[src/rtl/seq_multiplier.sv]
// Multi-cycle shift-and-add multiplier for the MULT/MULTU path.
// Every addition and negation is performed by an rca_Nbit ripple-carry adder.
// Handshake: start (accepted only while idle), busy, and a one-cycle done pulse.
// hi/lo are written only in the FIX state and otherwise keep their value.

module rca_Nbit #(
    parameter int N = 32
) (
    input  logic [N-1:0] x,
    input  logic [N-1:0] y,
    input  logic         cin,
    output logic [N-1:0] sum,
    output logic         cout
);

    genvar i;
    for (i = 0; i < N; i++) begin : g_fa
        logic ci;
        logic co;
        if (i == 0) begin : g_first
            assign ci = cin;
        end else begin : g_rest
            assign ci = g_fa[i-1].co;
        end
        assign sum[i] = x[i] ^ y[i] ^ ci;
        assign co     = (x[i] & y[i]) | (ci & (x[i] ^ y[i]));
    end

    assign cout = g_fa[N-1].co;

endmodule

module seq_multiplier #(
    parameter int N = 32
) (
    input  logic         clk,
    input  logic         rst_n,
    input  logic         start,
    input  logic         is_signed,
    input  logic [N-1:0] a,
    input  logic [N-1:0] b,
    output logic         busy,
    output logic         done,
    output logic [N-1:0] hi,
    output logic [N-1:0] lo
);

    localparam int               CNT_W    = $clog2(N);
    localparam logic [CNT_W-1:0] CNT_LAST = CNT_W'(N - 1);
    localparam logic [CNT_W-1:0] CNT_ONE  = CNT_W'(1);

    typedef enum logic [2:0] {
        IDLE = 3'd0,
        PREP = 3'd1,
        MUL  = 3'd2,
        FIX  = 3'd3,
        DONE = 3'd4
    } state_t;

    state_t           state_r;
    state_t           state_s;
    logic [N-1:0]     mcand_r;
    logic [N-1:0]     mplr_r;
    logic [N-1:0]     acc_r;
    logic [CNT_W-1:0] cnt_r;
    logic             sgn_r;
    logic             neg_r;
    logic [N-1:0]     hi_r;
    logic [N-1:0]     lo_r;
    logic             busy_r;
    logic             done_r;

    logic [N-1:0]     nega_sum_s;
    logic             nega_cout_unused;
    logic [N-1:0]     negb_sum_s;
    logic             negb_cout_unused;
    logic [N-1:0]     addend_s;
    logic [N-1:0]     add_sum_s;
    logic             add_cout_s;
    logic [N-1:0]     fixlo_sum_s;
    logic             fixlo_cout_s;
    logic [N-1:0]     fixhi_sum_s;
    logic             fixhi_cout_unused;

    // Magnitude of the multiplicand: ~a + 1 (used only when it is negative).
    rca_Nbit #(.N(N)) u_neg_a (
        .x(~mcand_r), .y({N{1'b0}}), .cin(1'b1), .sum(nega_sum_s), .cout(nega_cout_unused)
    );

    // Magnitude of the multiplier: ~b + 1 (used only when it is negative).
    rca_Nbit #(.N(N)) u_neg_b (
        .x(~mplr_r), .y({N{1'b0}}), .cin(1'b1), .sum(negb_sum_s), .cout(negb_cout_unused)
    );

    assign addend_s = mplr_r[0] ? mcand_r : {N{1'b0}};

    // Partial-product accumulation; the carry becomes the new top bit on the shift.
    rca_Nbit #(.N(N)) u_add (
        .x(acc_r), .y(addend_s), .cin(1'b0), .sum(add_sum_s), .cout(add_cout_s)
    );

    // 2N-bit negate, low half: ~lo + 1, carry continues into the high half.
    rca_Nbit #(.N(N)) u_fix_lo (
        .x(~mplr_r), .y({N{1'b0}}), .cin(1'b1), .sum(fixlo_sum_s), .cout(fixlo_cout_s)
    );

    // 2N-bit negate, high half: ~hi + carry out of the low half.
    rca_Nbit #(.N(N)) u_fix_hi (
        .x(~acc_r), .y({N{1'b0}}), .cin(fixlo_cout_s), .sum(fixhi_sum_s), .cout(fixhi_cout_unused)
    );

    // State register.
    always_ff @(posedge clk or negedge rst_n) begin
        if (!rst_n) begin
            state_r <= IDLE;
        end else begin
            state_r <= state_s;
        end
    end

    // Next-state logic: IDLE -> PREP -> MUL x N -> FIX -> DONE -> IDLE.
    always_comb begin
        state_s = state_r;
        case (state_r)
            IDLE: begin
                if (start) begin
                    state_s = PREP;
                end else begin
                    state_s = IDLE;
                end
            end
            PREP: state_s = MUL;
            MUL: begin
                if (cnt_r == CNT_LAST) begin
                    state_s = FIX;
                end else begin
                    state_s = MUL;
                end
            end
            FIX:     state_s = DONE;
            DONE:    state_s = IDLE;
            default: state_s = IDLE;
        endcase
    end

    // Registered handshake outputs, decoded from the state being entered.
    always_ff @(posedge clk or negedge rst_n) begin
        if (!rst_n) begin
            busy_r <= 1'b0;
            done_r <= 1'b0;
        end else begin
            busy_r <= (state_s != IDLE);
            done_r <= (state_s == DONE);
        end
    end

    // Datapath: operand capture, sign handling, shift-and-add, final sign fix.
    always_ff @(posedge clk or negedge rst_n) begin
        if (!rst_n) begin
            mcand_r <= {N{1'b0}};
            mplr_r  <= {N{1'b0}};
            acc_r   <= {N{1'b0}};
            cnt_r   <= {CNT_W{1'b0}};
            sgn_r   <= 1'b0;
            neg_r   <= 1'b0;
            hi_r    <= {N{1'b0}};
            lo_r    <= {N{1'b0}};
        end else begin
            case (state_r)
                IDLE: begin
                    if (start) begin
                        mcand_r <= a;
                        mplr_r  <= b;
                        sgn_r   <= is_signed;
                    end else begin
                        mcand_r <= mcand_r;
                    end
                end
                PREP: begin
                    // 0x80..0 negates to itself, which is the correct unsigned magnitude.
                    if (sgn_r && mcand_r[N-1]) begin
                        mcand_r <= nega_sum_s;
                    end else begin
                        mcand_r <= mcand_r;
                    end
                    if (sgn_r && mplr_r[N-1]) begin
                        mplr_r <= negb_sum_s;
                    end else begin
                        mplr_r <= mplr_r;
                    end
                    neg_r <= sgn_r & (mcand_r[N-1] ^ mplr_r[N-1]);
                    acc_r <= {N{1'b0}};
                    cnt_r <= {CNT_W{1'b0}};
                end
                MUL: begin
                    acc_r  <= {add_cout_s, add_sum_s[N-1:1]};
                    mplr_r <= {add_sum_s[0], mplr_r[N-1:1]};
                    cnt_r  <= cnt_r + CNT_ONE;
                end
                FIX: begin
                    if (neg_r) begin
                        hi_r <= fixhi_sum_s;
                        lo_r <= fixlo_sum_s;
                    end else begin
                        hi_r <= acc_r;
                        lo_r <= mplr_r;
                    end
                end
                DONE: begin
                    hi_r <= hi_r;
                end
                default: begin
                    hi_r <= hi_r;
                end
            endcase
        end
    end

    assign busy = busy_r;
    assign done = done_r;
    assign hi   = hi_r;
    assign lo   = lo_r;

endmodule

[config.mk]
export PLATFORM = ihp-sg13g2
export DESIGN_NAME = seq_multiplier
export DESIGN_NICKNAME = d
export VERILOG_FILES = /design/src/rtl/seq_multiplier.sv
export SDC_FILE = /design/constraint.sdc
export NUM_CORES = 1
export LEC_CHECK = 0
export BUFFER_PORTS_ARGS = -buffer_cell sg13g2_buf_4
export CORE_MARGIN = 20
export CORE_UTILIZATION = 55
export DETAILED_ROUTE_END_ITERATION = 7
export GPL_TIMING_DRIVEN = 0
export HOLD_SLACK_MARGIN = 0.06
export PLACE_DENSITY = 0.79
export RECOVER_POWER = 25
export REMOVE_ABC_BUFFERS = 1
export SYNTH_ARGS = -nofsm -noshare
export SYNTH_HDL_FRONTEND = slang
export SYNTH_SLANG_ARGS = --single-unit
[constraint.sdc]
create_clock -name clk -period 1.8 [get_ports clk]
set_input_delay 0.27 -clock clk [delete_from_list [all_inputs] [get_ports clk]]
set_output_delay 0.27 -clock clk [all_outputs]
set_load 0.1 [all_outputs]
==> metrics.txt, run 1 <==
n_diodes=0; DIE HEIGHT=about 240 um; Leak=919 nW; Hold Fails Final Rpt=0; crit path time final=~2.3 ns; ratio of final minimum period to clock period=126%; final setup vio count=79; unrepaired setup endpoints after global routing=yes; Worst-Margin Slew=about 0.34 ns; Max VDD drop=roughly 23,000 uV; Post-Route Skew=0.00858 ns; max_cap viols=0; #FFs+latches synth=171; status=complete, but fails checks; worst rel slew slack=86.6%; critical-path cell list=buf_8, buf_16, buf_16, nand2_2, xor2_1, nor4_2, a22oi_1, o21ai_1, buf_2, a21o_2, buf_8, o21ai_1, nand4_1, and3_2, buf_2, o21ai_1, nand3b_1; max-fanout violation count=1; TritonCTS buffer count=a little under 50; Clk Latency, worst-skew pair=0.38 ns; cell mode on critical path=o21ai_1; Avg Inst Size Synth=around 14 um2; post-synth top area cell=dfrbpq_1; CTS HTree Levels=5; clk sink count=171; sequential fraction of the synthesis area=a little under two fifths; count of cell types in the netlist=39; Worst Path Max Fanout=6; count leader, synth=o21ai_1; share of the synthesized area in the top cell type=between 30% and 40%; vias=roughly 13,000; pwr/cell area=around 870 nW/um2; Metal4 WL=between 5000 and 6000 um; cell count after synthesis=1,540; max-slew violation count=0; Metal3 WL post-DR=between 20,000 and 25,000 um; Die Area=roughly 57,000 um2; Max Root-Sink Buffers=3; # Taps=0; Crit-path slowest cell=dfrbpq_2; Final ANT Viol Nets=0; I/O pin cnt=between 100 and 150; Worst-path clk slew=0.03 ns; IO buf count=between 100 and 150; # rows=51; Metal2 WL=between 20,000 and 30,000 um; DPL Wire Length=around 38,000 um; Via density=between 6 and 7; TritonCTS clock tree=built; initial antenna violation count=0; GP Congestion=0.524; CP endpoint kind=register; CP peak stage delay=roughly 0.20 ns; CTS root buffer=buf_8; Startpoint Class=register; top cells by count, synth=245 x o21ai_1, 177 x nand2_1, 171 x dfrbpq_1; WL per Instance=29.2 um; Arr. time, crit path=approximately 2.5 ns; Max Fclk=roughly 440 MHz; drt total wl=~56,000 um; synth warn=1; vias in the first global route=about 12,000; core area=38,300 um2; Initial DRC Count=around 1,100; GR Util All Layers=approximately 12%; largest net degree at the start of global routing=17; most area-consuming cells after synthesis=dfrbpq_1 38%, o21ai_1 10%, nand2_1 5.9%, xnor2_1 4.7%, buf_1 3.4%; NumNets Final=around 2,000; Congestion Overflow GR=0; # DRC=0; first-pass GRT wire length=83,700 um; worst hold path class=input port to register; Area growth syn-to-layout=23.9%; TritonRoute pass-1 iters=5; ys flop type=dfrbpq_1; required time of the critical path=a little over 2 ns; Initial Util=a little under three fifths; pre-CTS setup slack=-1.33 ns; Die W=around 240 um; violated checks=max-fanout violations, negative setup slack; Tot Pwr=roughly 24 mW; fraction of layout cells with a size suffix above 1=about a fifth; Synth Cell Area=between 20,000 and 25,000 um2; setup slack after layout=-0.473 ns; hold buffers post-CTS=0; critical path type=register to register
-- logic make-up after synthesis --
kind of cell	share of synthesized area, %
xor+xnor	8.05
simple gates	22.1
compound gates	20.0
buf+inv	11.3
mux	0.250
flops	38.4
-- power breakdown --
group / switching (mW) / internal (mW)
clock: 1.32 / 2.66
combinational: 7.06 / 4.01
sequential: 1.14 / 7.42
total: 9.51 / 14.1
-- per-stage QoR --
step           TNS, ns  util (%)  hold WS, ns  cells  area [um2]
2_1_floorplan  -284.93         -        0.271   1359       19800
3_5_place_dp    -84.85      60.3        0.278   1683       23100
3_3_place_gp   -544.64      56.7        0.274   1492       21700
5_1_grt         -24.60      70.6       0.0733   1914       27000
4_1_cts         -10.08      69.3       0.0789   1895       26500
6_report        -17.09      70.6       0.0984   1914       27000
-- state kept, by name, indices dropped and copies added, names as in the netlist --
signal / cells
acc_r: 32
busy: 1
cnt_r: 5
done: 1
hi: 32
lo: 32
mcand_r: 32
mplr_r: 32
neg_r: 1
sgn_r: 1
state_r: 2
-- layer usage --
metal / global-route usage [%] / share of wire (%)
Metal5: 0 / 0.15
Metal4: 0.889 / 9.0
Metal3: 17.9 / 42
Metal2: 31.7 / 49
-- placed cells by master (no fill, tap or decap), drive strengths merged, types with 5 or more instances in the layout --
cell type	Yosys	routed
a21o	26	26
a21oi	61	61
a221oi	37	37
a22oi	63	63
and2	21	21
and3	5	5
buf	181	544
dfrbpq	171	171
inv	76	87
nand2	180	180
nand2b	35	35
nand3	48	48
nand3b	7	7
nand4	14	14
nor2	103	103
nor2b	8	8
nor3	78	78
nor4	13	13
o21ai	245	245
or2	30	30
or3	6	6
or4	5	5
xnor2	70	70
xor2	51	51
-- worst max-delay path, delay by kind of cell (launching register included) --
family          cells  cell delay, ns
compound gates      5            0.68
simple gates        5            0.56
buf+inv             6            0.54
flops               1            0.20
xor+xnor            1            0.17
-- worst paths after layout --
| path | from | end | slack [ns] | cells after the start |
|---|---|---|---|---|
| min in group asynchronous | rst_n | neg_r$_DFFE_PN0P_ | 0.34 | 2 |
| worst min register to register | lo[10]$_DFFE_PN0P_ | lo[10]$_DFFE_PN0P_ | 0.28 | 2 |
| worst max register to register | mplr_r[0]$_DFFE_PN0P_ | acc_r[30]$_DFFE_PN0P_ | -0.47 | 17 |
| max in group asynchronous | rst_n | lo[17]$_DFFE_PN0P_ | 0.73 | 5 |
| worst max-delay path | mplr_r[0]$_DFFE_PN0P_ | acc_r[30]$_DFFE_PN0P_ | -0.47 | 17 |
| worst min-delay path | is_signed | sgn_r$_DFFE_PN0P_ | 0.1 | 2 |
-- area by class of cell --
class,count,area [um2]
flip-flops and latches,171,8400
repair buffers,495,5240
fillers,1754,11300
clock inverters,11,59.9
multi-input cells,1112,11400
inverters,76,432
clock buffers,49,1500
-- timing repair --
item | CTS | global route
hold endpoints to repair | 0 | 0
gates resized for setup | 137 | 108
setup endpoints to repair | 155 | 132
setup buffers | 168 | 60
pin swaps | 75 | 92
Power figures use the tool's default switching activity.
==> run 2, diff against run 1 <==
Settings changed: ABC_AREA from default to 1, CORE_UTILIZATION 55 to 45, PLACE_DENSITY 0.79 to 0.68.
==> run 2 against run 1 <==
The run still ends with max-fanout violations, negative setup slack unresolved. Via count down 20%. Count of clock-buffer cells in the layout unchanged. Final cell count down 13%. Synthesized cell count down 20%. Clock skew up 0.0080 ns.
==> metrics.txt, run 2 <==
critical path type=register to register; required time of the critical path=2.04 ns; max_cap viols=0; count of cell types in the netlist=27; Hold EP=mcand_r[0]$_DFFE_PN0P_; area share of xor/xnor cells in the synthesized design=5.99%; most area-consuming cells after synthesis=dfrbpq_1 47%, o21ai_1 8.4%, a21oi_1 7.6%, nand2_1 6.6%, xnor2_1 5.8%; # DRC=0; NumNets Final=around 1,700; sequential fraction of the synthesis area=a little under half; CP endpoint kind=register; core area=around 39,000 um2; Clk Latency, worst-skew pair=0.38 ns; combinational family with the most area after synthesis=compound AO/OA/AOI/OAI gates; Seq. cell area=between 8000 and 9000 um2; synth warn=1; unrepaired setup endpoints after global routing=yes; status=complete, but fails checks; Post-Route Skew=0.0166 ns; TritonCTS clock tree=built; Non-Filler Instances=about 1,700; setup slack after layout=-3.40 ns; most frequent cells in the layout=248 x buf_1, 167 x o21ai_1, 167 x dfrbpq_1; # rows=52; Max Fclk=192 MHz; post-synthesis simple-gate area fraction=between 10% and 20%; n_diodes=0; filler instances=around 2,000; Avg Inst Size Synth=14.5 um2; vias in the first global route=a little under 10,000; crit path time final=just over 5 ns; R2R setup slack=-3.40 ns; Arr. time, crit path=5.44 ns; DPL Wire Length=32,200 um; Via density=6.19; # Taps=0; reg-to-reg startpoint=mplr_r[0]$_DFFE_PN0P_; placed cells=approximately 1,400; fraction of layout cells with a size suffix above 1=23.7%; Initial DRC Count=approximately 700; clk sink count=~170; Leak=around 1100 nW; Hold Path Depth=2; mux share of post-synthesis cell area=0.101%; post-synthesis compound-gate area fraction=22.2%; Area after DPL=roughly 20,000 um2; Hold Fails Final Rpt=0; ys flop type=dfrbpq_1; worst rel slew slack=roughly nine tenths; ratio of final minimum period to clock period=289%; DIE HEIGHT=240 um; Min Hold Slack=between 0.09 and 0.1 ns; IO buf count=roughly 130; violated checks=max-fanout violations, negative setup slack; share of the synthesized area in the top cell type=between 40% and 50%; Congestion Overflow GR=0; CP peak stage delay=roughly 0.19 ns; initial antenna violation count=0; Hold Crit Start=a[0]; commonest non-fill, non-tap cell in the layout=buf_1; drt total wl=~46,000 um; max-slew violation count=0; final setup vio count=approximately 110; pwr/cell area=938 nW/um2; #FFs+latches synth=roughly 170; fin area=around 24,000 um2; TritonRoute pass-1 iters=4; Max Root-Sink Buffers=3; Worst-path clk slew=about 0.03 ns; Bufs and invs on worst path=34; vias=about 10,000; WL per Instance=27.3 um; TritonCTS buffer count=slightly below 50; CTS root buffer=buf_8; I/O pin cnt=about 130; Initial Util=45.8%; Crit-path slowest cell=dfrbpq_2; worst hold path class=input port to register; Startpoint Class=register; max-fanout violation count=1; first-pass GRT wire length=~67,000 um; Final ANT Viol Nets=0; post-synth top area cell=dfrbpq_1; Die W=~240 um; Multi-input gate area=between 8000 and 9000 um2; GP Congestion=roughly 0.52; RR Endpoint=hi[4]$_DFFE_PN0P_; cell count after synthesis=roughly 1,200; GR Util All Layers=about a tenth; pre-CTS setup slack=-4.20 ns; Area growth syn-to-layout=33.0%; count leader, synth=dfrbpq_1; Critical Path Source=mplr_r[0]$_DFFE_PN0P_; largest net degree at the start of global routing=17; final setup TNS=-153.78 ns; delay-heaviest family, CP=buffers and inverters; cell mode on critical path=buf_1; Die Area=approximately 57,000 um2; Worst-Margin Slew=around 0.28 ns; Register-to-Register Path Depth=between 60 and 70; Max VDD drop=~18,000 uV; top cells by count, synth=171 x dfrbpq_1, 167 x o21ai_1, 162 x nand2_1; Worst Path Max Fanout=3; CTS HTree Levels=5; Synth Cell Area=17,900 um2
[run 2: cell types whose count changed after synthesis, moves of 30 or more]
| cell | change |
|---|---|
| a21oi_1 | +95 |
| buf_1 | -33 |
| inv_1 | +39 |
| nor3_1 | -66 |
| o21ai_1 | -78 |
| or2_1 | -30 |
| xor2_1 | -49 |
[run 2: stage by stage]
step	power, mW	utilization [%]
global route	23.5	60.9
floorplan	14.6	-
detailed placement	17.6	51.7
finish	22.4	60.9
CTS	22.0	58.6
global placement	17.1	49.1
[run 2: worst max-delay path by stage]
stage / endpoint / depth (start not counted) / slack [ns]
after global placement: hi[30]$_DFFE_PN0P_ / 43 / -4.47
after CTS: hi[31]$_DFFE_PN0P_ / 49 / -3.36
after global routing: hi[7]$_DFFE_PN0P_ / 64 / -3.76
after floorplan: hi[30]$_DFFE_PN0P_ / 43 / -3.16
final: hi[4]$_DFFE_PN0P_ / 65 / -3.40
after detailed placement: hi[31]$_DFFE_PN0P_ / 47 / -4.20
[run 2: layout make-up]
type	instances	share of cell area, %
Clock buffer	49	6.30
Clock inverter	11	0.251
Inverter	114	2.67
Multi-Input combinational cell	880	36.6
Sequential cell	171	35.1
Timing Repair Buffer	444	19.1
[run 2: power breakdown]
part	total [mW]	internal (mW)	switching, mW
registers	8.62	7.64	0.979
logic	9.77	3.20	6.58
clock network	3.99	2.66	1.33
total	22.4	13.5	8.89
[run 2: per-layer routing]
metal	routed length (um)	GRT usage, %	vias to the layer above
Metal1	-	-	5202
Metal2	23000	24.2	4760
Metal3	20400	16.2	364
Metal4	2150	0.173	4
Metal5	32	0	-
[run 2: timing repair]
action | in CTS | in global routing
setup endpoints to repair | 163 | 162
endpoints found under the hold margin | 0 | 0
setup buffers | 82 | 93
pin swaps | 20 | 35
hold buffers | 0 | 0
gates resized for setup | 138 | 73
[run 2: kinds of logic after synthesis]
family / Yosys count
xor+xnor: 74
simple gates: 393
buf+inv: 188
mux: 1
flops: 171
compound gates: 412
[run 2: worst register-to-register path, delay by kind of cell (launching register included)]
family          cells  stage delay [ns]
compound gates      2             0.17
flops               1             0.19
simple gates       28             2.25
xor+xnor            1             0.12
buf+inv            34             2.35
==> run 3, diff against run 2 <==
Settings changed: CORE_UTILIZATION 45 to 35, PLACE_DENSITY 0.68 to default.
==> run 3 against run 2 <==
The run still ends with max-fanout violations, negative setup slack unresolved. Clock power barely moved. Fmax rose by 7.0%. Clock skew fell by 0.0035 ns. Die area rose by 24%. Total power barely moved. Count of clock-buffer cells in the layout did not move. Critical path depth fell by 15. Critical path type unchanged. Critical endpoint is now hi[31]$_DFFE_PN0P_. Largest power group unchanged.
==> metrics.txt, run 3 (same netlist as run 2, synthesis figures left out) <==
TritonCTS clock tree=built; drt total wl=roughly 46,000 um; critical path type=register to register; filler instances=between 3,000 and 4,000; Initial Util=35.6%; Startpoint Class=register; Area after DPL=between 20,000 and 25,000 um2; TritonCTS buffer count=49; Register-to-Register Path Depth=50; n_diodes=0; violated checks=max-fanout violations, negative setup slack; DIE HEIGHT=about 270 um; IO buf count=133; worst rel slew slack=between 80% and 90%; NumNets Final=between 1,500 and 2,000; Final ANT Viol Nets=0; Worst-path clk slew=about 0.030 ns; unrepaired setup endpoints after global routing=yes; CTS root buffer=buf_8; fin area=23,800 um2; core area=around 50,000 um2; max-slew violation count=0; max_cap viols=0; Max Fclk=between 200 and 250 MHz; largest net degree at the start of global routing=17; placed cells=1,439; Clk Latency, worst-skew pair=approximately 0.38 ns; Max VDD drop=approximately 13,000 uV; setup slack after layout=-3.06 ns; Worst Path Max Fanout=3; Hold Path Depth=3; Hold Fails Final Rpt=0; clk sink count=around 170; Die Area=70,900 um2; TritonRoute pass-1 iters=4; Leak=around 1800 nW; GP Congestion=between 0.5 and 0.6; GR Util All Layers=under 10%; Area growth syn-to-layout=32.6%; Non-Filler Instances=roughly 1,600; I/O pin cnt=134; max-fanout violation count=1; vias in the first global route=just under 10,000; required time of the critical path=approximately 2.1 ns; Worst-Margin Slew=around 0.3 ns; CP endpoint kind=register; first-pass GRT wire length=about 69,000 um; Min Hold Slack=~0.092 ns; Congestion Overflow GR=0; Initial DRC Count=just over 500; commonest non-fill, non-tap cell in the layout=buf_1; Post-Route Utilization=roughly 47%; cell mode on critical path=nand2_2; Crit-path slowest cell=dfrbpq_2; # DRC=0; most frequent cells in the layout=225 x buf_1, 167 x o21ai_1, 167 x dfrbpq_1; Post-Route Skew=~0.013 ns; fraction of layout cells with a size suffix above 1=24.4%; # rows=between 50 and 60; CTS HTree Levels=5; CP peak stage delay=between 0.15 and 0.2 ns; status=complete, but fails checks; # Taps=0; Die W=266 um; pwr/cell area=942 nW/um2; worst hold path class=input port to register; DPL Wire Length=roughly 34,000 um; ratio of final minimum period to clock period=270%; Tot Pwr=approximately 22 mW; WL per Instance=around 28 um; final setup vio count=107; Arr. time, crit path=5.12 ns; initial antenna violation count=0; Max Root-Sink Buffers=3; Via density=6.12; crit path time final=just under 5 ns; vias=roughly 10,000
==> run 3: changes by cell type in the layout (fill, tap and decap cells not counted), sizes merged <==
cell	delta
buf	-31
dlygate4sd3	+3
==> run 3: stage by stage <==
stage	setup TNS [ns]	setup WS (ns)
3_3_place_gp	-539.78	-4.49
4_1_cts	-164.15	-3.30
2_1_floorplan	-291.74	-3.16
6_report	-135.89	-3.06
3_5_place_dp	-215.22	-3.89
5_1_grt	-165.24	-3.51
==> run 3: layout make-up <==
| type | count | area (um2) | area share, % |
|---|---|---|---|
| clock buffer | 49 | 1500 | 6.33 |
| timing repair buffer | 416 | 4410 | 18.6 |
| inverter | 114 | 642 | 2.70 |
| sequential | 171 | 8380 | 35.3 |
| multi-input combinational | 880 | 8770 | 36.9 |
| clock inverter | 11 | 59.9 | 0.252 |
==> run 3: power breakdown <==
part / switching, mW / internal (mW)
Clock: 1.33 / 2.66
Sequential: 0.988 / 7.64
Combinational: 6.63 / 3.16
Total: 8.95 / 13.5
==> run 3: layer usage <==
metal   routed length (um)  up-vias  share of wire (%)  global-route usage [%]
Metal1                   -     5131                  -                       -
Metal2               23900     4601                 52                    20.7
Metal3               20500      306                 44                    13.4
Metal4                1940        0                4.2                   0.343
Metal5                   0        -                  0                       0
==> run 3: final timing paths <==
check | startpoint | endpoint | slack (ns)
setup / recovery | mplr_r[0]$_DFFE_PN0P_ | hi[31]$_DFFE_PN0P_ | -3.06
hold / removal | a[8] | mcand_r[8]$_DFFE_PN0P_ | 0.09
setup reg to reg | mplr_r[0]$_DFFE_PN0P_ | hi[31]$_DFFE_PN0P_ | -3.06
hold reg to reg | cnt_r[3]$_DFFE_PN0P_ | cnt_r[3]$_DFFE_PN0P_ | 0.28
max in group asynchronous | rst_n | hi[24]$_DFFE_PN0P_ | 0.66
min in group asynchronous | rst_n | state_r[1]$_DFF_PN0_ | 0.35
==> run 3: worst max-delay path: cells and delay by family (launching register included) <==
| family | cells | cell delay [ns] |
|---|---|---|
| flops | 1 | 0.19 |
| simple gates | 44 | 3.92 |
| buf+inv | 6 | 0.61 |
==> run 3: what timing repair did <==
action / CTS / global route
setup buffers: 113 / 122
hold endpoints to repair: 1 / 2
endpoints found under the setup margin: 160 / 158
gates cloned: 0 / 0
resized for setup: 98 / 125
hold buffers: 1 / 2
pin swaps: 30 / 60
